Note: the PDK is modified. The flow below ran on ASAP7 with modified .lib files, in which the cells' delays, pin capacitances and power were randomly rescaled. The results are therefore not those of the original ASAP7. The other PDK files (.lef, .gds, wire RC) are unchanged.

--- src/rtl/wb_text_blit.sv ---
// wb_text_blit: Wishbone-driven clear/scroll engine for the 80x30 text character RAM.
module wb_text_blit #(
    parameter int COLS = 80,
    parameter int ROWS = 30
) (
    input  logic        clk,
    input  logic        rst,
    input  logic [7:0]  wb_adr_i,
    input  logic [7:0]  wb_dat_i,
    output logic [7:0]  wb_dat_o,
    input  logic        wb_cyc_i,
    input  logic        wb_stb_i,
    input  logic        wb_we_i,
    output logic        wb_ack_o,
    output logic [11:0] ram_addr,
    output logic        ram_we,
    output logic [15:0] ram_wdata,
    input  logic [15:0] ram_rdata,
    output logic        busy_o,
    output logic        done_o
);
    localparam logic [11:0] LAST  = 12'(COLS * ROWS - 1);
    localparam logic [11:0] SLAST = 12'(COLS * ROWS - COLS - 1);
    localparam logic [11:0] CO    = 12'(COLS);

    typedef enum logic [2:0] {IDLE, CLR, SRD, SWR, FILL, FIN} state_t;
    state_t      state, state_n;
    logic [11:0] ptr, ptr_n, addr_n;
    logic [15:0] fill_q, wdata_r, wdata_n;
    logic [7:0]  fill_char, fill_attr, rd_mux;
    logic [3:0]  a;
    logic        req, wr, rd_st, cmd_ok, accept, we_n, wd_sel, st_done, st_err;
    logic        unused_adr;

    assign unused_adr = ^wb_adr_i[7:4];
    assign a      = wb_adr_i[3:0];
    assign req    = wb_cyc_i & wb_stb_i & ~wb_ack_o;
    assign wr     = req & wb_we_i;
    assign rd_st  = req & ~wb_we_i & (a == 4'h3);
    assign cmd_ok = wr && a == 4'h0 && (wb_dat_i == 8'h01 || wb_dat_i == 8'h02);
    assign accept = cmd_ok && state == IDLE;
    assign busy_o = state != IDLE;
    assign done_o = state == FIN;
    // scroll writes forward the sync-RAM read data in the same cycle it arrives
    assign ram_wdata = wd_sel ? ram_rdata : wdata_r;
    assign rd_mux = a == 4'h1 ? fill_char :
                    a == 4'h2 ? fill_attr :
                    a == 4'h3 ? {5'b0, st_err, st_done, busy_o} :
                    a == 4'h4 ? 8'h01 : 8'h00;

    always_comb begin
        state_n = state;
        ptr_n   = ptr;
        case (state)
            IDLE: if (accept) begin
                state_n = wb_dat_i[0] ? CLR : SRD;
                ptr_n   = '0;
            end
            CLR, FILL: if (ptr == LAST) state_n = FIN; else ptr_n = ptr + 12'd1;
            SRD: state_n = SWR;
            SWR: begin
                state_n = ptr == SLAST ? FILL : SRD;
                ptr_n   = ptr + 12'd1;
            end
            FIN: begin
                state_n = IDLE;
                ptr_n   = '0;
            end
            default: state_n = IDLE;
        endcase
        // RAM outputs are registered, so they are derived from the next state
        we_n    = state_n == CLR || state_n == SWR || state_n == FILL;
        addr_n  = state_n == SRD ? ptr_n + CO : (we_n ? ptr_n : '0);
        wdata_n = (state_n == CLR || state_n == FILL) ? (accept ? {fill_attr, fill_char} : fill_q) : '0;
    end

    always_ff @(posedge clk or posedge rst) begin
        if (rst) begin
            state     <= IDLE;
            ptr       <= '0;
            ram_addr  <= '0;
            ram_we    <= 1'b0;
            wdata_r   <= '0;
            wd_sel    <= 1'b0;
            wb_ack_o  <= 1'b0;
            wb_dat_o  <= '0;
            fill_char <= 8'h20;
            fill_attr <= 8'h07;
            fill_q    <= '0;
            st_done   <= 1'b0;
            st_err    <= 1'b0;
        end else begin
            state    <= state_n;
            ptr      <= ptr_n;
            ram_addr <= addr_n;
            ram_we   <= we_n;
            wdata_r  <= wdata_n;
            wd_sel   <= state_n == SWR;
            wb_ack_o <= req;
            if (req & ~wb_we_i) wb_dat_o <= rd_mux;
            if (wr && a == 4'h1) fill_char <= wb_dat_i;
            if (wr && a == 4'h2) fill_attr <= wb_dat_i;
            if (accept) fill_q <= {fill_attr, fill_char};
            st_done <= (state == FIN) | (st_done & ~rd_st);
            st_err  <= (cmd_ok & ~accept) | (st_err & ~rd_st);
        end
    end
endmodule

--- config.mk ---
export PLATFORM = asap7
export DESIGN_NAME = wb_text_blit
export DESIGN_NICKNAME = d
export VERILOG_FILES = /design/src/rtl/wb_text_blit.sv
export SDC_FILE = /design/constraint.sdc
export NUM_CORES = 1
export LEC_CHECK = 0
export BUFFER_PORTS_ARGS = -buffer_cell BUFx2_ASAP7_75t_R
export CAP_MARGIN = 10
export CORE_MARGIN = 0.5
export CORE_UTILIZATION = 62
export CORNER = WC
export CTS_CLUSTER_SIZE = 14
export DETAILED_ROUTE_END_ITERATION = 6
export PLACE_DENSITY = 0.84
export SETUP_SLACK_MARGIN = 40.0
export SYNTH_ARGS = -nofsm -noshare
export SYNTH_HDL_FRONTEND = slang
export SYNTH_SLANG_ARGS = --single-unit
export WC_NLDM_LIB_FILES = /design/modified/asap7sc7p5t_AO_RVT_SS_nldm_211120.lib /design/modified/asap7sc7p5t_INVBUF_RVT_SS_nldm_220122.lib /design/modified/asap7sc7p5t_OA_RVT_SS_nldm_211120.lib /design/modified/asap7sc7p5t_SIMPLE_RVT_SS_nldm_211120.lib /design/modified/asap7sc7p5t_SEQ_RVT_SS_nldm_220123.lib
--- constraint.sdc ---
# times in ps, capacitances in fF
create_clock -name clk -period 1480 [get_ports clk]
set_input_delay 74 -clock clk [delete_from_list [all_inputs] [get_ports clk]]
set_output_delay 74 -clock clk [all_outputs]
set_load 2 [all_outputs]
--- asap7_excerpts/config.mk ---
# Excerpt of asap7/config.mk
# The design's config.mk overrides what is set with ?=.
export DONT_USE_CELLS          = *x1p*_ASAP7* *xp*_ASAP7*
export DONT_USE_CELLS          += SDF* ICG*
export IO_PLACER_H             ?= M4
export IO_PLACER_V             ?= M5
export MIN_ROUTING_LAYER       ?= M2
export MIN_CLK_ROUTING_LAYER   ?= M4
export MAX_ROUTING_LAYER       ?= M7
--- asap7_excerpts/tech.lef ---
# Excerpt of asap7/lef/asap7_tech_1x_201209.lef
LAYER M2
  TYPE ROUTING ;
  DIRECTION HORIZONTAL ;
  WIDTH 0.018 ;
  PITCH 0.045 0.036 ;
END M2
LAYER M3
  TYPE ROUTING ;
  DIRECTION VERTICAL ;
  PITCH 0.036 ;
  WIDTH 0.018 ;
END M3
LAYER M4
  TYPE ROUTING ;
  DIRECTION HORIZONTAL ;
  PITCH 0.048 ;
  WIDTH 0.024 ;
END M4
LAYER M5
  TYPE ROUTING ;
  DIRECTION VERTICAL ;
  PITCH 0.048 ;
  WIDTH 0.024 ;
END M5
LAYER M6
  TYPE ROUTING ;
  DIRECTION HORIZONTAL ;
  PITCH 0.064 ;
  WIDTH 0.032 ;
END M6
LAYER M7
  TYPE ROUTING ;
  DIRECTION VERTICAL ;
  PITCH 0.064 ;
  WIDTH 0.032 ;
  TYPE ROUTING ;
  DIRECTION VERTICAL ;
END M7
# Excerpt of asap7/lef/asap7sc7p5t_28_R_1x_220121a.lef
SITE asap7sc7p5t
  CLASS CORE ;
  SIZE 0.054 BY 0.270 ;
END asap7sc7p5t
--- asap7_excerpts/setRC.tcl ---
# Excerpt of asap7/setRC.tcl
# kohm/um and fF/um, for estimates until the routed wires are extracted.
set_layer_rc -layer M2 -resistance 4.62311E-02 -capacitance 1.84542E-01
set_layer_rc -layer M3 -resistance 3.63251E-02 -capacitance 1.53955E-01
set_layer_rc -layer M4 -resistance 2.03083E-02 -capacitance 1.89434E-01
set_layer_rc -layer M5 -resistance 1.93005E-02 -capacitance 1.71593E-01
set_layer_rc -layer M6 -resistance 1.18619E-02 -capacitance 1.76146E-01
set_layer_rc -layer M7 -resistance 1.25311E-02 -capacitance 1.47030E-01
set_wire_rc -signal -resistance 3.23151E-02 -capacitance 1.73323E-01
set_wire_rc -clock -resistance 5.13971E-02 -capacitance 1.44549E-01
--- asap7_excerpts/modified/cells.lib ---
/* Modified .lib (not the original ASAP7 values) */
/* An excerpt, not the whole library; the values are the modified ones that the flow read. Cells:
   for some kinds of gate, the type with the most total area after synthesis (run 1). It also covers
   part of the worst setup path after synthesis (run 1). Some of that path's arcs have their delay
   table, with only the index points near the path's slews and loads. Where several tables fit an
   arc's edges, the slowest sets its delay; tables that set no delay on this path are left out.
   Further tables are examples, with their first few index points only. Units and nominal
   conditions, the same in each file, are given once. Other cells, attributes and tables are
   omitted. */
/* /design/modified/asap7sc7p5t_AO_RVT_SS_nldm_211120.lib (modified) */
library (asap7sc7p5t_AO_RVT_SS_nldm_211120) {
  delay_model : table_lookup;
  capacitive_load_unit (1,ff);
  leakage_power_unit : "1pW";
  time_unit : "1ps";
  voltage_unit : "1V";
  input_threshold_pct_fall : 50;
  input_threshold_pct_rise : 50;
  nom_voltage : 0.63;
  output_threshold_pct_fall : 50;
  output_threshold_pct_rise : 50;
  slew_lower_threshold_pct_fall : 10;
  slew_lower_threshold_pct_rise : 10;
  slew_upper_threshold_pct_fall : 90;
  slew_upper_threshold_pct_rise : 90;
  lu_table_template (delay_template_7x7_x1) {
    variable_1 : input_net_transition;
    variable_2 : total_output_net_capacitance;
  }
  cell (AO32x2_ASAP7_75t_R) {
    area : 0.13122;
    pin (Y) {
      direction : output;
      function : "(A1 * A2 * A3) + (B1 * B2)";
      timing () {
        related_pin : "B1";
        timing_sense : positive_unate;
        timing_type : combinational;
        when : "(A1 * A2 * !A3 * B2)";
        cell_fall (delay_template_7x7_x1) {
          index_1 ("10, 20, 40, 80");
          index_2 ("1.44, 2.88, 5.76");
          values ( \
            "56.1685, 62.5512, 72.5803", \
            "58.9221, 65.3079, 75.38", \
            "64.8701, 71.2596, 81.3481", \
            "77.8486, 84.1767, 94.2577" \
          );
        }
      }
    }
    pin (A1) {
      direction : input;
      capacitance : 0.59624;
    }
    pin (A2) {
      direction : input;
      capacitance : 0.482964;
    }
    pin (A3) {
      direction : input;
      capacitance : 0.542487;
    }
    pin (B1) {
      direction : input;
      capacitance : 0.525383;
    }
    pin (B2) {
      direction : input;
      capacitance : 0.470371;
    }
  }
  cell (AOI21x1_ASAP7_75t_R) {
    area : 0.11664;
    leakage_power () {
      value : 1844.95;
    }
    pin (Y) {
      direction : output;
      function : "(!A1 * !B) + (!A2 * !B)";
    }
    pin (A1) {
      direction : input;
      capacitance : 1.29711;
    }
    pin (A2) {
      direction : input;
      capacitance : 1.11554;
    }
    pin (B) {
      direction : input;
      capacitance : 1.3436;
    }
  }
}
/* /design/modified/asap7sc7p5t_INVBUF_RVT_SS_nldm_220122.lib (modified) */
library (asap7sc7p5t_INVBUF_RVT_SS_nldm_211120) {
  lu_table_template (delay_template_7x7_x1) {
    variable_1 : input_net_transition;
    variable_2 : total_output_net_capacitance;
  }
  cell (BUFx2_ASAP7_75t_R) {
    area : 0.0729;
    leakage_power () {
      value : 2413.95;
    }
    pin (Y) {
      direction : output;
      function : "A";
    }
    pin (A) {
      direction : input;
      capacitance : 0.562215;
    }
  }
  cell (BUFx6f_ASAP7_75t_R) {
    area : 0.1458;
    pin (Y) {
      direction : output;
      function : "A";
      timing () {
        related_pin : "A";
        timing_sense : positive_unate;
        timing_type : combinational;
        cell_fall (delay_template_7x7_x1) {
          index_1 ("20, 40");
          index_2 ("5.76, 11.52, 23.04");
          values ( \
            "35.7337, 42.0003, 53.095", \
            "43.3968, 49.6305, 60.6856" \
          );
        }
      }
    }
    pin (A) {
      direction : input;
      capacitance : 1.24236;
    }
  }
  cell (INVx1_ASAP7_75t_R) {
    area : 0.04374;
    leakage_power () {
      value : 792.017;
    }
    pin (Y) {
      direction : output;
      function : "!A";
      timing () {
        related_pin : "A";
        timing_sense : negative_unate;
        timing_type : combinational;
        cell_rise (delay_template_7x7_x1) {
          index_1 ("5, 10");
          index_2 ("0.72, 1.44");
          values ( \
            "10.1348, 14.9158", \
            "11.9396, 16.7536" \
          );
        }
      }
    }
    pin (A) {
      direction : input;
      capacitance : 0.868149;
    }
  }
}
/* /design/modified/asap7sc7p5t_OA_RVT_SS_nldm_211120.lib (modified) */
library (asap7sc7p5t_OA_RVT_SS_nldm_211120) {
  lu_table_template (delay_template_7x7_x1) {
    variable_1 : input_net_transition;
    variable_2 : total_output_net_capacitance;
  }
  cell (OAI21x1_ASAP7_75t_R) {
    area : 0.11664;
    leakage_power () {
      value : 2004.67;
    }
    pin (Y) {
      direction : output;
      function : "(!A1 * !A2) + (!B)";
      timing () {
        related_pin : "B";
        timing_sense : negative_unate;
        timing_type : combinational;
        when : "(!A1 * A2)";
        cell_rise (delay_template_7x7_x1) {
          index_1 ("10, 20, 40");
          index_2 ("0.72, 1.44");
          values ( \
            "7.10149, 8.83545", \
            "9.32017, 11.4299", \
            "12.303, 15.2495" \
          );
        }
      }
    }
    pin (A1) {
      direction : input;
      capacitance : 1.54236;
    }
    pin (A2) {
      direction : input;
      capacitance : 1.31155;
    }
    pin (B) {
      direction : input;
      capacitance : 1.75134;
    }
  }
}
/* /design/modified/asap7sc7p5t_SIMPLE_RVT_SS_nldm_211120.lib (modified) */
library (asap7sc7p5t_SIMPLE_RVT_SS_nldm_211120) {
  lu_table_template (delay_template_7x7_x1) {
    variable_1 : input_net_transition;
    variable_2 : total_output_net_capacitance;
  }
  power_lut_template (power_template_7x7_x1) {
    variable_1 : input_transition_time;
    variable_2 : total_output_net_capacitance;
  }
  cell (AND2x2_ASAP7_75t_R) {
    area : 0.08748;
    leakage_power () {
      value : 1987.44;
    }
    pin (Y) {
      direction : output;
      function : "(A * B)";
      internal_power () {
        related_pin : "B";
        rise_power (power_template_7x7_x1) {
          index_1 ("5, 10");
          index_2 ("1.44, 2.88, 5.76");
          values ( \
            "0.170783, 0.178225, 0.184833", \
            "0.168694, 0.175643, 0.182432" \
          );
        }
      }
    }
    pin (A) {
      direction : input;
      capacitance : 0.653344;
    }
    pin (B) {
      direction : input;
      capacitance : 0.715966;
    }
  }
  cell (AND4x2_ASAP7_75t_R) {
    area : 0.11664;
    pin (Y) {
      direction : output;
      function : "(A * B * C * D)";
      timing () {
        related_pin : "C";
        timing_sense : positive_unate;
        timing_type : combinational;
        cell_fall (delay_template_7x7_x1) {
          index_1 ("20, 40, 80");
          index_2 ("5.76, 11.52");
          values ( \
            "31.1532, 41.3684", \
            "36.268, 46.4874", \
            "44.3428, 54.688" \
          );
        }
      }
    }
    pin (A) {
      direction : input;
      capacitance : 0.8058;
    }
    pin (B) {
      direction : input;
      capacitance : 0.744812;
    }
    pin (C) {
      direction : input;
      capacitance : 0.739513;
    }
    pin (D) {
      direction : input;
      capacitance : 0.765316;
    }
  }
  cell (NAND2x1_ASAP7_75t_R) {
    area : 0.08748;
    leakage_power () {
      value : 928.109;
    }
    pin (Y) {
      direction : output;
      function : "(!A) + (!B)";
      timing () {
        related_pin : "A";
        timing_sense : negative_unate;
        timing_type : combinational;
        cell_rise (delay_template_7x7_x1) {
          index_1 ("5, 10");
          index_2 ("0.72, 1.44, 2.88");
          values ( \
            "12.077, 15.9064, 23.4039", \
            "13.4035, 17.2658, 24.7945" \
          );
        }
      }
      internal_power () {
        related_pin : "B";
        rise_power (power_template_7x7_x1) {
          index_1 ("5, 10");
          index_2 ("0.72, 1.44, 2.88");
          values ( \
            "0.123867, 0.127742, 0.13056", \
            "0.11878, 0.123631, 0.126991" \
          );
        }
      }
    }
    pin (A) {
      direction : input;
      capacitance : 1.01739;
    }
    pin (B) {
      direction : input;
      capacitance : 1.01689;
    }
  }
  cell (NOR2x1_ASAP7_75t_R) {
    area : 0.08748;
    leakage_power () {
      value : 2461.6;
    }
    pin (Y) {
      direction : output;
      function : "(!A * !B)";
      timing () {
        related_pin : "A";
        timing_sense : negative_unate;
        timing_type : combinational;
        cell_rise (delay_template_7x7_x1) {
          index_1 ("5, 10, 20");
          index_2 ("0.72, 1.44");
          values ( \
            "9.4824, 12.6445", \
            "10.5922, 13.7778", \
            "12.5135, 15.7228" \
          );
        }
      }
    }
    pin (A) {
      direction : input;
      capacitance : 1.40091;
    }
    pin (B) {
      direction : input;
      capacitance : 1.42392;
    }
  }
  cell (OR2x2_ASAP7_75t_R) {
    area : 0.08748;
    leakage_power () {
      value : 1912.36;
    }
    pin (Y) {
      direction : output;
      function : "(A) + (B)";
    }
    pin (A) {
      direction : input;
      capacitance : 0.548719;
    }
    pin (B) {
      direction : input;
      capacitance : 0.564712;
    }
  }
  cell (OR4x1_ASAP7_75t_R) {
    area : 0.10206;
    pin (Y) {
      direction : output;
      function : "(A) + (B) + (C) + (D)";
      timing () {
        related_pin : "C";
        timing_sense : positive_unate;
        timing_type : combinational;
        cell_fall (delay_template_7x7_x1) {
          index_1 ("20, 40");
          index_2 ("1.44, 2.88, 5.76");
          values ( \
            "48.1056, 55.5785, 67.952", \
            "50.6603, 58.142, 70.5039" \
          );
        }
      }
    }
    pin (A) {
      direction : input;
      capacitance : 0.642626;
    }
    pin (B) {
      direction : input;
      capacitance : 0.591461;
    }
    pin (C) {
      direction : input;
      capacitance : 0.586789;
    }
    pin (D) {
      direction : input;
      capacitance : 0.608937;
    }
  }
  cell (TIEHIx1_ASAP7_75t_R) {
    area : 0.04374;
    leakage_power () {
      value : 0.993098;
    }
    pin (H) {
      direction : output;
      function : "1";
    }
  }
  cell (XOR2x2_ASAP7_75t_R) {
    area : 0.16038;
    leakage_power () {
      value : 4377.73;
    }
    pin (Y) {
      direction : output;
      function : "(A * !B) + (!A * B)";
      timing () {
        related_pin : "A";
        timing_sense : positive_unate;
        timing_type : combinational;
        when : "!B";
        cell_rise (delay_template_7x7_x1) {
          index_1 ("5, 10");
          index_2 ("1.44, 2.88, 5.76");
          values ( \
            "28.833, 34.1623, 43.3447", \
            "30.1043, 35.4223, 44.5982" \
          );
        }
      }
    }
    pin (A) {
      direction : input;
      capacitance : 0.948926;
    }
    pin (B) {
      direction : input;
      capacitance : 1.00929;
    }
  }
}
/* /design/modified/asap7sc7p5t_SEQ_RVT_SS_nldm_220123.lib (modified) */
library (asap7sc7p5t_SEQ_RVT_SS_nldm_220123) {
  lu_table_template (delay_template_7x7) {
    variable_1 : input_net_transition;
    variable_2 : total_output_net_capacitance;
  }
  power_lut_template (passive_power_template_7x1) {
    variable_1 : input_transition_time;
  }
  cell (DFFASRHQNx1_ASAP7_75t_R) {
    area : 0.37908;
    leakage_power () {
      value : 6206.8;
    }
    pin (QN) {
      direction : output;
      function : "IQN";
      timing () {
        related_pin : "CLK";
        timing_sense : non_unate;
        timing_type : rising_edge;
        cell_fall (delay_template_7x7) {
          index_1 ("5, 10, 20");
          index_2 ("0.72, 1.44");
          values ( \
            "64.2762, 71.7587", \
            "65.7419, 73.2413", \
            "68.7032, 76.1838" \
          );
        }
      }
    }
    pin (CLK) {
      direction : input;
      capacitance : 0.559837;
      internal_power () {
        when : "(!D * !RESETN * !SETN * !QN)";
        rise_power (passive_power_template_7x1) {
          index_1 ("5, 10, 20");
          values ( \
            "0.159201, 0.158022, 0.156155" \
          );
        }
      }
    }
    pin (D) {
      direction : input;
      capacitance : 0.680876;
    }
    pin (RESETN) {
      direction : input;
      capacitance : 0.908192;
    }
    pin (SETN) {
      direction : input;
      capacitance : 1.32407;
    }
    ff (IQN,IQNN) {
      clear : "!SETN";
      clocked_on : "CLK";
      next_state : "!D";
      preset : "!RESETN";
    }
  }
}
Results with the modified .lib:
Yosys cells after proc, flatten, opt, wreduce, memory -nomap -nowiden --
Cells that the tools add are included.
Storage, ports and cells: flip-flop bits (word level) 88, word-level logic and storage cells 76
Operators by class: add/subtract/negate cells 2, equal/unequal tests 17, multiplexer cells 17, bitwise gates (word level) 14, reduce and logical (&&, ||, !) cells 13
Operators with widths (count):
- 2-to-1 mux 12 bit | 4
- 2-to-1 mux 16 bit | 3
- one-hot mux 12 bit (4 select lines) | 1
- == test 12 bit, second input constant | 2
- 2-to-1 mux 8 bit | 2
- adder 12 x 1 -> 12 bit, second input constant | 1
- adder 12 x 7 -> 12 bit, second input constant | 1
- == test 3 x 2 -> 1 bit, second input constant | 4
- 2-to-1 mux 3 bit | 4
- one-hot mux 3 bit (4 select lines) | 1
- == test 3 bit, second input constant | 3
- bitwise AND 1 bit | 8
- == test 4 x 2 -> 1 bit, second input constant | 2
- == test 8 x 1 -> 1 bit, second input constant | 1
- == test 8 x 2 -> 1 bit, second input constant | 1
- == test 3 x 1 -> 1 bit, second input constant | 2
- logical AND 1 bit | 5
- == test 4 x 1 -> 1 bit, second input constant | 1
- == test 4 x 3 -> 1 bit, second input constant | 1
- zero test 4 bit | 1
- logical OR 1 bit | 4
- NOT 1 bit | 4
- zero test 3 bit | 1
- nonzero test 3 bit | 1
- 4 further kinds | 5

Longest topological paths before layout --
Gate-level depths: netlist (run 1).
depth after elaboration 13, gate-level depth with buffers 12

Worst setup path before layout (run 1) --
Ideal clock, no wire load.
kind flip-flop to flip-flop, start point register ptr[0], end point register ram_addr[9], setup time 28.7 ps, data arrival time 479.5 ps, data required time 1451.3 ps, setup slack 971.8 ps, stages on the path, launching flop included 11, buffers on the path 2, clock period less this slack 508.2 ps, cells stage by stage DFFASRHQNx1 -> BUFx6f -> OR5x1 -> BUFx3 -> OR3x1 -> OA21x2 -> OR4x1 -> AO32x2 -> AND4x2 -> OR4x1 -> OAI21x1
Between the ends: cells in the longest elaborated chain, start to end 8
Ends and longest elaborated chain:
- from (decl) | RTL line 28 | logic [11:0] ptr, ptr_n, addr_n;
- from (signal assigned) | RTL line 94 | ptr <= ptr_n;
- branches (longest 7 deep; another with adder 12 x 1 -> 12 bit)
- 2-to-1 mux 12 bit * | RTL line 73 | addr_n = state_n == SRD ? ptr_n + CO : (we_n ? ptr_n : '0);
- named net addr_n[9] | RTL line 28
- to (signal assigned) | RTL line 95 | ram_addr <= addr_n;
- to (decl) | RTL line 15 | output logic [11:0] ram_addr,
Mark *: on every way through the listed nets, which the timed path passes. A chain may end at the register's enable or synchronous reset.

Worst setup path after layout (run 1) --
start point register state[1], end point register ram_addr[11]
Between the ends: cells in the longest elaborated chain, start to end 9
Ends and longest elaborated chain:
- from (decl) | RTL line 27 | state_t state, state_n;
- from (signal assigned) | RTL line 93 | state <= state_n;
- branches (longest 8 deep; another with adder 12 x 7 -> 12 bit)
- 2-to-1 mux 12 bit * | RTL line 73
- named net addr_n[11] | RTL line 28
Marks and branches as above.

Use of the excerpt's cells after synthesis (run 1) --
Cells by type:
- DFFASRHQNx1 | count 88, area 33.359 µm²
- NAND2x1 | count 50, area 4.374 µm²
- AND2x2 | count 43, area 3.762 µm²
- OAI21x1 | count 28, area 3.266 µm²
- AOI21x1 | count 27, area 3.149 µm²
- INVx1 | count 47, area 2.056 µm²
- OR2x2 | count 14, area 1.225 µm²
- OR4x1 | count 11, area 1.123 µm²
- NOR2x1 | count 11, area 0.962 µm²
- BUFx2 | count 11, area 0.802 µm²
- BUFx6f | count 5, area 0.729 µm²
- XOR2x2 | count 3, area 0.481 µm²
- AND4x2 | count 2, area 0.233 µm²
- AO32x2 | count 1, area 0.131 µm²
- TIEHIx1 | count 1, area 0.044 µm²
- types not in the excerpt (26) | count 103, area 11.474 µm²
- total | count 445, area 67.170 µm²

Slew, load and delay along the worst setup path after synthesis (run 1) --
Ideal clock, no wire load.
Launch: kind flip-flop to flip-flop, launch clock arrival 0.0 ps
Arc by arc:
- DFFASRHQNx1 | timing arc CLK to QN, transitions rise to fall, input transition 0.0 ps, load capacitance 1.24 fF, cell delay 68.2 ps, arrival at the output 68.2 ps
- BUFx6f | timing arc A to Y, transitions fall to fall, input transition 33.7 ps, load capacitance 6.84 fF, cell delay 42.2 ps, arrival at the output 110.4 ps
- OR5x1 | timing arc A to Y, transitions fall to fall, input transition 21.3 ps, load capacitance 0.65 fF, cell delay 44.7 ps, arrival at the output 155.1 ps
- BUFx3 | timing arc A to Y, transitions fall to fall, input transition 19.1 ps, load capacitance 5.19 fF, cell delay 41.8 ps, arrival at the output 196.9 ps
- OR3x1 | timing arc C to Y, transitions fall to fall, input transition 27.4 ps, load capacitance 3.41 fF, cell delay 48.1 ps, arrival at the output 245.0 ps
- OA21x2 | timing arc B to Y, transitions fall to fall, input transition 33.2 ps, load capacitance 0.61 fF, cell delay 23.0 ps, arrival at the output 268.0 ps
- OR4x1 | timing arc D to Y, transitions fall to fall, input transition 10.1 ps, load capacitance 1.51 fF, cell delay 47.9 ps, arrival at the output 315.9 ps
- AO32x2 | timing arc B1 to Y, transitions fall to fall, input transition 22.7 ps, load capacitance 3.49 fF, cell delay 68.2 ps, arrival at the output 384.1 ps
- AND4x2 | timing arc C to Y, transitions fall to fall, input transition 34.5 ps, load capacitance 5.90 fF, cell delay 35.1 ps, arrival at the output 419.2 ps
- OR4x1 | timing arc C to Y, transitions fall to fall, input transition 25.1 ps, load capacitance 1.75 fF, cell delay 50.4 ps, arrival at the output 469.6 ps
- OAI21x1 | timing arc B to Y, transitions fall to rise, input transition 24.5 ps, load capacitance 0.68 fF, cell delay 9.9 ps, arrival at the output 479.5 ps
End of the path: data arrival time 479.5 ps, data required time 1451.3 ps, setup slack 971.8 ps

Results with the modified .lib:
==> results.tsv, run 1 <==
stage	metric	value	unit
run_status	status	finished, final reports clean	
timing	# setup viols final	0	
floorplanning	core area	106	µm²
clock_network	Root Driver	BUFx2	
logic_synthesis	Yosys reg bits	88	
setup_path	crit path DAT	714	ps
layout	commonest non-fill, non-tap cells in the layout	BUFx2 (103), DFFASRHQNx1 (88), TIEHIx1 (88)	
drt	DR pass1 iterations	3	
drt	# DRC	0	
drt	Detailed Route WL	1.06	mm
layout	nets	653	
layout	layout cell share with drive strength beyond 1	35.0	%
setup_path	worst setup path class	reg -> reg	
logic_synthesis	async set or reset register ratio after synthesis	100	%
placed_design	Buffers on Ports	72	
timing	final hold slack	15.5	ps
layout	Area Overhead vs Synth	18.0	%
logic_synthesis	Avg Cell Area, Syn	0.151	µm²
global_route	gr usage total	10.3	%
clock_network	Setup Fix Bufs, Post-CTS	0	
logic_synthesis	post-synth top area share	49.7	%
timing	Worst Max-Slew Pin Slew	253	ps
global_route	vias in the first global route	3947	
setup_path	worst-path fanout max	18	
power	VDD IR max	0.832	mV
drt	Avg WL per Cell	1.52	µm
clock_network	Worst-Skew Late Latency	124	ps
power	Leak	1030	nW
logic_synthesis	Seq/Total Area, Yosys	49.7	%
floorplanning	Die ar.	130	µm²
layout	sequential cell area	33.4	µm²
layout	fill count	518	
placed_design	GPL Wtd Cong	0.552	
power	pwr dens	1420	nW/µm²
clock_network	CTS buffer count	9	
timing	setup TNS	0	ps
drt	post-route ant nets	0	
placed_design	DP Wirelength	812	µm
logic_synthesis	post-synthesis compound-gate area fraction	19.9	%
placed_design	placed cells	660	
clock_network	Bufs on Longest Clock Path	2	
setup_path	register-to-register setup slack	867	ps
global_route	grt ovf	0	
drt	Iter 0 DRT Violations	107	
timing	clock skew	14.0	ps
logic_synthesis	post-synth top area cell	DFFASRHQNx1	
setup_path	startpoint types	flop	
timing	relative max-transition margin	20.8	%
logic_synthesis	Simple-Gate Fraction of Synth Area	22.8	%
clock_network	CTS Sinks	88	
layout	Antenna Cells	0	
floorplanning	# IOs	77	
floorplanning	row cnt	38	
logic_synthesis	top cells by area, synth	DFFASRHQNx1 (50%), NAND2x1 (6.5%), AND2x2 (5.6%)	
logic_synthesis	XOR/XNOR share of the synthesized area	0.716	%
setup_path	worst path required time	1581	ps
drt	drt via density	6.36	
logic_synthesis	Top FF cell, synth	DFFASRHQNx1	
floorplanning	die height	11.4	µm
global_route	first-pass GRT wire length	1.81	mm
timing	fin. max-slew vios	0	
setup_path	crit path capture type	flop	
logic_synthesis	Cell Area, Synth	67.2	µm²
timing	Min Clock Period, post-route	613	ps
logic_synthesis	Post-Syn Instances	445	
job	Max Cap Viol	0	
floorplanning	initial core utilization	63.1	%
drt	DR vias	4425	
clock_network	H-tree depth	3	
layout	post-route cell area	79.2	µm²
timing	final worst-path cycle share	41.4	%
layout	fin cells	696	
global_route	pin count of the biggest net entering global routing	59	
logic_synthesis	Adder-Cell Fraction of Synth Area	0	%
timing	max frequency	1630	MHz
layout	multi-input logic area	29.2	µm²
min_path	worst min path class	in -> reg	
logic_synthesis	warnings from Yosys	1	
logic_synthesis	largest family of logic cells by synthesized area	simple AND/OR/NAND/NOR gates	
logic_synthesis	synth unique cells	41	
timing	final hold violations	0	
clock_network	Worst-path clk slew	83	ps
clock_network	CTS tree	built	
floorplanning	chip width	11.4	µm
timing	RSZ-0062 raised after global routing	false	
layout	most common cell after layout, fill and taps aside	BUFx2	
placed_design	placed cell area	76.3	µm²
## cell type report
class,count,share of cell area [%]
Sequential cell,88,42.1
Multi-Input combinational cell,284,36.8
Timing Repair Buffer,95,8.79
Tie cell,88,4.86
Inverter,50,2.91
Tap cell,76,2.80
Clock buffer,12,1.45
Clock inverter,3,0.294
## report_power, final
part           leakage [nW]  switching [W]   total, W  internal (W)
Combinational           672      0.0000201  0.0000328     0.0000121
Sequential              331     0.00000932  0.0000484     0.0000387
Clock                  26.9      0.0000215  0.0000312    0.00000970
## path summary, 6_finish.rpt
kind                                end  depth (start not counted)   startpoint
setup reg to reg           ram_addr[11]                          7     state[1]
hold / removal             fill_char[0]                          3  wb_dat_i[0]
max in group asynchronous  fill_attr[0]                          4          rst
setup / recovery           ram_addr[11]                          7     state[1]
hold reg to reg             wb_dat_o[1]                          1  wb_dat_o[1]
min in group asynchronous   ram_addr[3]                          3          rst
## cell usage after synthesis (3+ instances only)
master / n
DFFASRHQNx1: 88
NAND2x1: 50
INVx1: 47
AND2x2: 43
OAI21x1: 28
AOI21x1: 27
OA21x2: 21
AND3x1: 14
OR2x2: 14
AO21x1: 12
BUFx2: 11
NOR2x1: 11
OR4x1: 11
OA211x2: 10
OR3x1: 6
BUFx6f: 5
OR5x1: 5
AO221x1: 4
BUFx3: 4
AND4x1: 3
AO21x2: 3
AOI22x1: 3
XOR2x2: 3
## cells by family (layout without fill, tap and decap cells)
| kind of cell | after synthesis | in the layout |
|---|---|---|
| other | 1 | 88 |
| AND/OR/NAND/NOR | 165 | 165 |
| AO/OA/AOI/OAI | 116 | 116 |
| buffers and inverters | 72 | 160 |
| flip-flops | 88 | 88 |
| XOR/XNOR | 3 | 3 |
## what timing repair did
action                                 CTS  global route
hold buffers                            13             8
gates resized for setup                  0             0
endpoints found under the hold margin   19            14
## state kept, by name (all words and copies together) (netlist names)
name,cells
state,3
wdata_r,16
ram_addr,12
fill_char,8
wb_ack_o,1
st_done,1
st_err,1
ram_we,1
fill_attr,8
wd_sel,1
wb_dat_o,8
ptr,12
fill_q,16
## metal layers
metal / wire length (µm) / track usage, %
M2: 421 / 26.7
M3: 495 / 18.7
M4: 120 / 3.55
M5: 21 / 2.68
M6: 0 / 0
M7: 0 / 0
## per-stage QoR
stage	power, W	util [%]	setup slack [ps]
3_5_place_dp	0.0000813	71.8	855
4_1_cts	0.000112	73.9	873
2_1_floorplan	0.0000768	-	726
3_3_place_gp	0.0000806	71.8	858
5_1_grt	0.000117	74.5	858
6_report	0.000112	74.5	867
## worst max-delay path, cell delays in order (launching register included)
cell and delay [ps]:
DFFASRHQNx1 143, AND3x4 48, AND4x2 73, AO32x1 146, AND3x4 61, AND4x2 57
AND3x1 32, AO21x2 25
Power figures use the tool's default switching activity.
==> run 2: changes to the inputs <==
ABC_AREA = 1   (was not set)
CORE_UTILIZATION = 53   (was 62)
PLACE_DENSITY = 0.76   (was 0.84)
clock period = 490 ps   (was 1480 ps; I/O delays follow)
Results with the modified .lib:
==> results.tsv, run 2 <==
stage	metric	value	unit	change
drt	Max Used Layer	M5		
timing	setup TNS	0	ps	unchanged
clock_network	CTS tree	built		
timing	# setup viols final	0		unchanged
setup_path	depth of the most critical reg-to-reg path	12		+5
floorplanning	die height	12.5	µm	+9.4%
setup_path	worst setup path class	reg -> reg		
setup_path	worst path required time	574	ps	-1007 ps
timing	final hold violations	0		unchanged
floorplanning	chip width	12.5	µm	+9.4%
drt	# DRC	0		unchanged
layout	Antenna Cells	0		unchanged
logic_synthesis	Simple-Gate Fraction of Synth Area	26.7	%	+3.9 points
logic_synthesis	post-synthesis compound-gate area fraction	17.1	%	-2.8 points
logic_synthesis	Top FF cell, synth	DFFASRHQNx1		
clock_network	Root Driver	BUFx4		
timing	clock skew	9.69	ps	-4.30 ps
global_route	pin count of the biggest net entering global routing	65		+10%
layout	fill count	633		+22%
timing	final hold slack	8.63	ps	-6.84 ps
timing	RSZ-0062 raised after global routing	true		
logic_synthesis	Cell Area, Synth	69.9	µm²	+4.0%
floorplanning	Die ar.	156	µm²	+20%
power	VDD IR max	1.46	mV	+75%
layout	multi-input logic area	30.9	µm²	+5.8%
logic_synthesis	Post-Syn Instances	480		+7.9%
clock_network	Worst-Skew Late Latency	110	ps	-13 ps
drt	Iter 0 DRT Violations	88		-18%
setup_path	crit path DAT	537	ps	-177 ps
timing	final worst-path cycle share	92.5	%	+51 points
timing	fin. max-slew vios	0		unchanged
logic_synthesis	largest family of logic cells by synthesized area	simple AND/OR/NAND/NOR gates		
floorplanning	core area	129	µm²	+21%
layout	most common cell after layout, fill and taps aside	BUFx2		
layout	layout cell share with drive strength beyond 1	37.3	%	+2.3 points
drt	DR vias	4707		+6.4%
logic_synthesis	synth unique cells	40		-2.4%
logic_synthesis	Seq/Total Area, Yosys	47.7	%	-1.9 points
placed_design	GPL Wtd Cong	0.519		-5.8%
setup_path	startpoint types	flop		
logic_synthesis	top cells by area, synth	DFFASRHQNx1 (48%), NAND2x1 (7.9%), OA21x2 (6.6%)		
logic_synthesis	Avg Cell Area, Syn	0.146	µm²	-3.5%
global_route	first-pass GRT wire length	1.91	mm	+5.7%
layout	Top Registers	fill_q x16, wdata_r x16		
logic_synthesis	XOR/XNOR share of the synthesized area	0.230	%	-0.49 points
timing	Worst Max-Slew Pin Slew	256	ps	+2.12 ps
drt	post-route ant nets	0		unchanged
floorplanning	# IOs	77		unchanged
drt	Avg WL per Cell	1.52	µm	about the same
setup_path	Worst Setup SP	state[2]		
logic_synthesis	Adder-Cell Fraction of Synth Area	0	%	unchanged
floorplanning	initial core utilization	54.1	%	-9.1 points
setup_path	crit path capture type	flop		
floorplanning	row cnt	42		+11%
power	Leak	1220	nW	+19%
global_route	grt ovf	0		unchanged
drt	Detailed Route WL	1.17	mm	+10%
clock_network	CTS buffer count	9		unchanged
setup_path	worst-path fanout max	5		-13
timing	max frequency	2210	MHz	+35%
global_route	vias in the first global route	4258		+7.9%
drt	M4 WL	114	µm	-5.0%
setup_path	r2r endpoint	ram_addr[7]		
drt	drt via density	6.14		-3.5%
logic_synthesis	async set or reset register ratio after synthesis	100	%	unchanged
setup_path	register-to-register setup slack	37	ps	-830 ps
clock_network	CTS Sinks	88		unchanged
placed_design	Buffers on Ports	72		unchanged
drt	M3 routed WL	577	µm	+17%
layout	nets	715		+9.5%
drt	DR pass1 iterations	2		-1
drt	Routed M2 length	447	µm	+6.2%
logic_synthesis	count leader, synth	DFFASRHQNx1		
placed_design	DP Wirelength	876	µm	+7.8%
layout	Area Overhead vs Synth	21.1	%	
run_status	status	finished, final reports clean		
power	pwr dens	2700	nW/µm²	+90%
global_route	gr usage total	9.60	%	-0.74 points
logic_synthesis	post-synth top area share	47.7	%	-1.9 points
logic_synthesis	warnings from Yosys	1		unchanged
layout	commonest non-fill, non-tap cells in the layout	BUFx2 (111), DFFASRHQNx1 (88), TIEHIx1 (88)		
timing	relative max-transition margin	20.1	%	-0.66 points
setup_path	worst r2r src	state[2]		
min_path	worst min path class	in -> async		
logic_synthesis	Yosys reg bits	88		unchanged
clock_network	Bufs on Longest Clock Path	2		unchanged
clock_network	H-tree depth	3		unchanged
logic_synthesis	post-synth top area cell	DFFASRHQNx1		
setup_path	worst setup path end	ram_addr[7]		
timing	Min Clock Period, post-route	453	ps	-160 ps
logic_synthesis	Synth top cells by count	DFFASRHQNx1 (88), INVx1 (63), NAND2x1 (63), OA21x2 (45), AND2x2 (33)		
job	Max Cap Viol	0		unchanged
layout	sequential cell area	33.4	µm²	unchanged
clock_network	Worst-path clk slew	49	ps	-34 ps
[run 2: changes by cell type in the layout (fill, tap and decap cells not counted), sizes merged, moves of 10 or more]
| cell | previous run | this run |
|---|---|---|
| AND3 | 16 | 32 |
| AO21 | 15 | 29 |
| AOI21 | 27 | 7 |
| BUF | 107 | 131 |
| INV | 53 | 75 |
| NAND2 | 50 | 71 |
| NOR2 | 12 | 28 |
| OA21 | 21 | 45 |
| OAI21 | 28 | 16 |
| OR2 | 14 | 0 |
| OR4 | 11 | 1 |
[run 2: logic make-up after synthesis]
family	Yosys count
flops	88
buf+inv	90
xor+xnor	1
simple gates	187
compound gates	113
other cells	1
[run 2: where the power goes]
part           internal (W)  total (W)  switching [W]
Clock             0.0000314  0.0000981      0.0000666
Sequential        0.0000932  0.0000968     0.00000326
Combinational     0.0000110  0.0000339      0.0000221
Total              0.000136   0.000229      0.0000920
[run 2: critical path: stages, from the launching register on]
cell and delay, ps:
DFFASRHQNx1 89, BUFx6f 45, INVx8 16, NAND3x2 19
NAND2x2 38, OAI21x1 36, AND2x4 33, OAI21x1 15
NAND2x1 22, OAI21x1 32, BUFx6f 38, AND2x2 20
OA21x2 20
[run 2: worst min-delay path by stage]
stage	endpoint
final	ram_addr[4]
after global routing	fill_char[2]
after floorplan	wb_ack_o
after global placement	wb_ack_o
after detailed placement	wb_ack_o
after CTS	state[0]
[run 2: cell type report]
class	instances	share of cell area (%)
tie cells	88	4.55
multi-input cells	301	36.4
inverters	70	4.00
clock inverters	5	0.413
flip-flops and latches	88	39.4
well taps	84	2.89
repair buffers	120	11.0
clock buffers	11	1.31
[run 2: per-layer routing]
layer / track usage (%) / vias up
M3: 19.0 / 301
M7: 0 / -
M2: 23.9 / 2525
M4: 1.76 / 39
M5: 2.65 / 0
M6: 0 / 0
M1: - / 1842
[run 2: per-stage QoR]
step / utilization (%) / setup WS (ps) / area [µm²] / std cells / total power (W)
after floorplan: - / 56.7 / 73.7 / 567 / 0.000121
after global placement: 61.8 / 21.1 / 79.8 / 711 / 0.000130
after detailed placement: 61.8 / 13.6 / 79.8 / 711 / 0.000130
after CTS: 64.8 / 40.5 / 83.8 / 758 / 0.000229
after global routing: 65.5 / 26.8 / 84.7 / 767 / 0.000238
final: 65.5 / 36.9 / 84.7 / 767 / 0.000229
[run 2: timing repair]
item	4_1_cts	5_1_grt
endpoints found under the setup margin	23	5
gates resized for setup	2	2
hold buffers	27	1
hold endpoints to repair	81	1
setup buffers	4	8
pin swaps	3	9
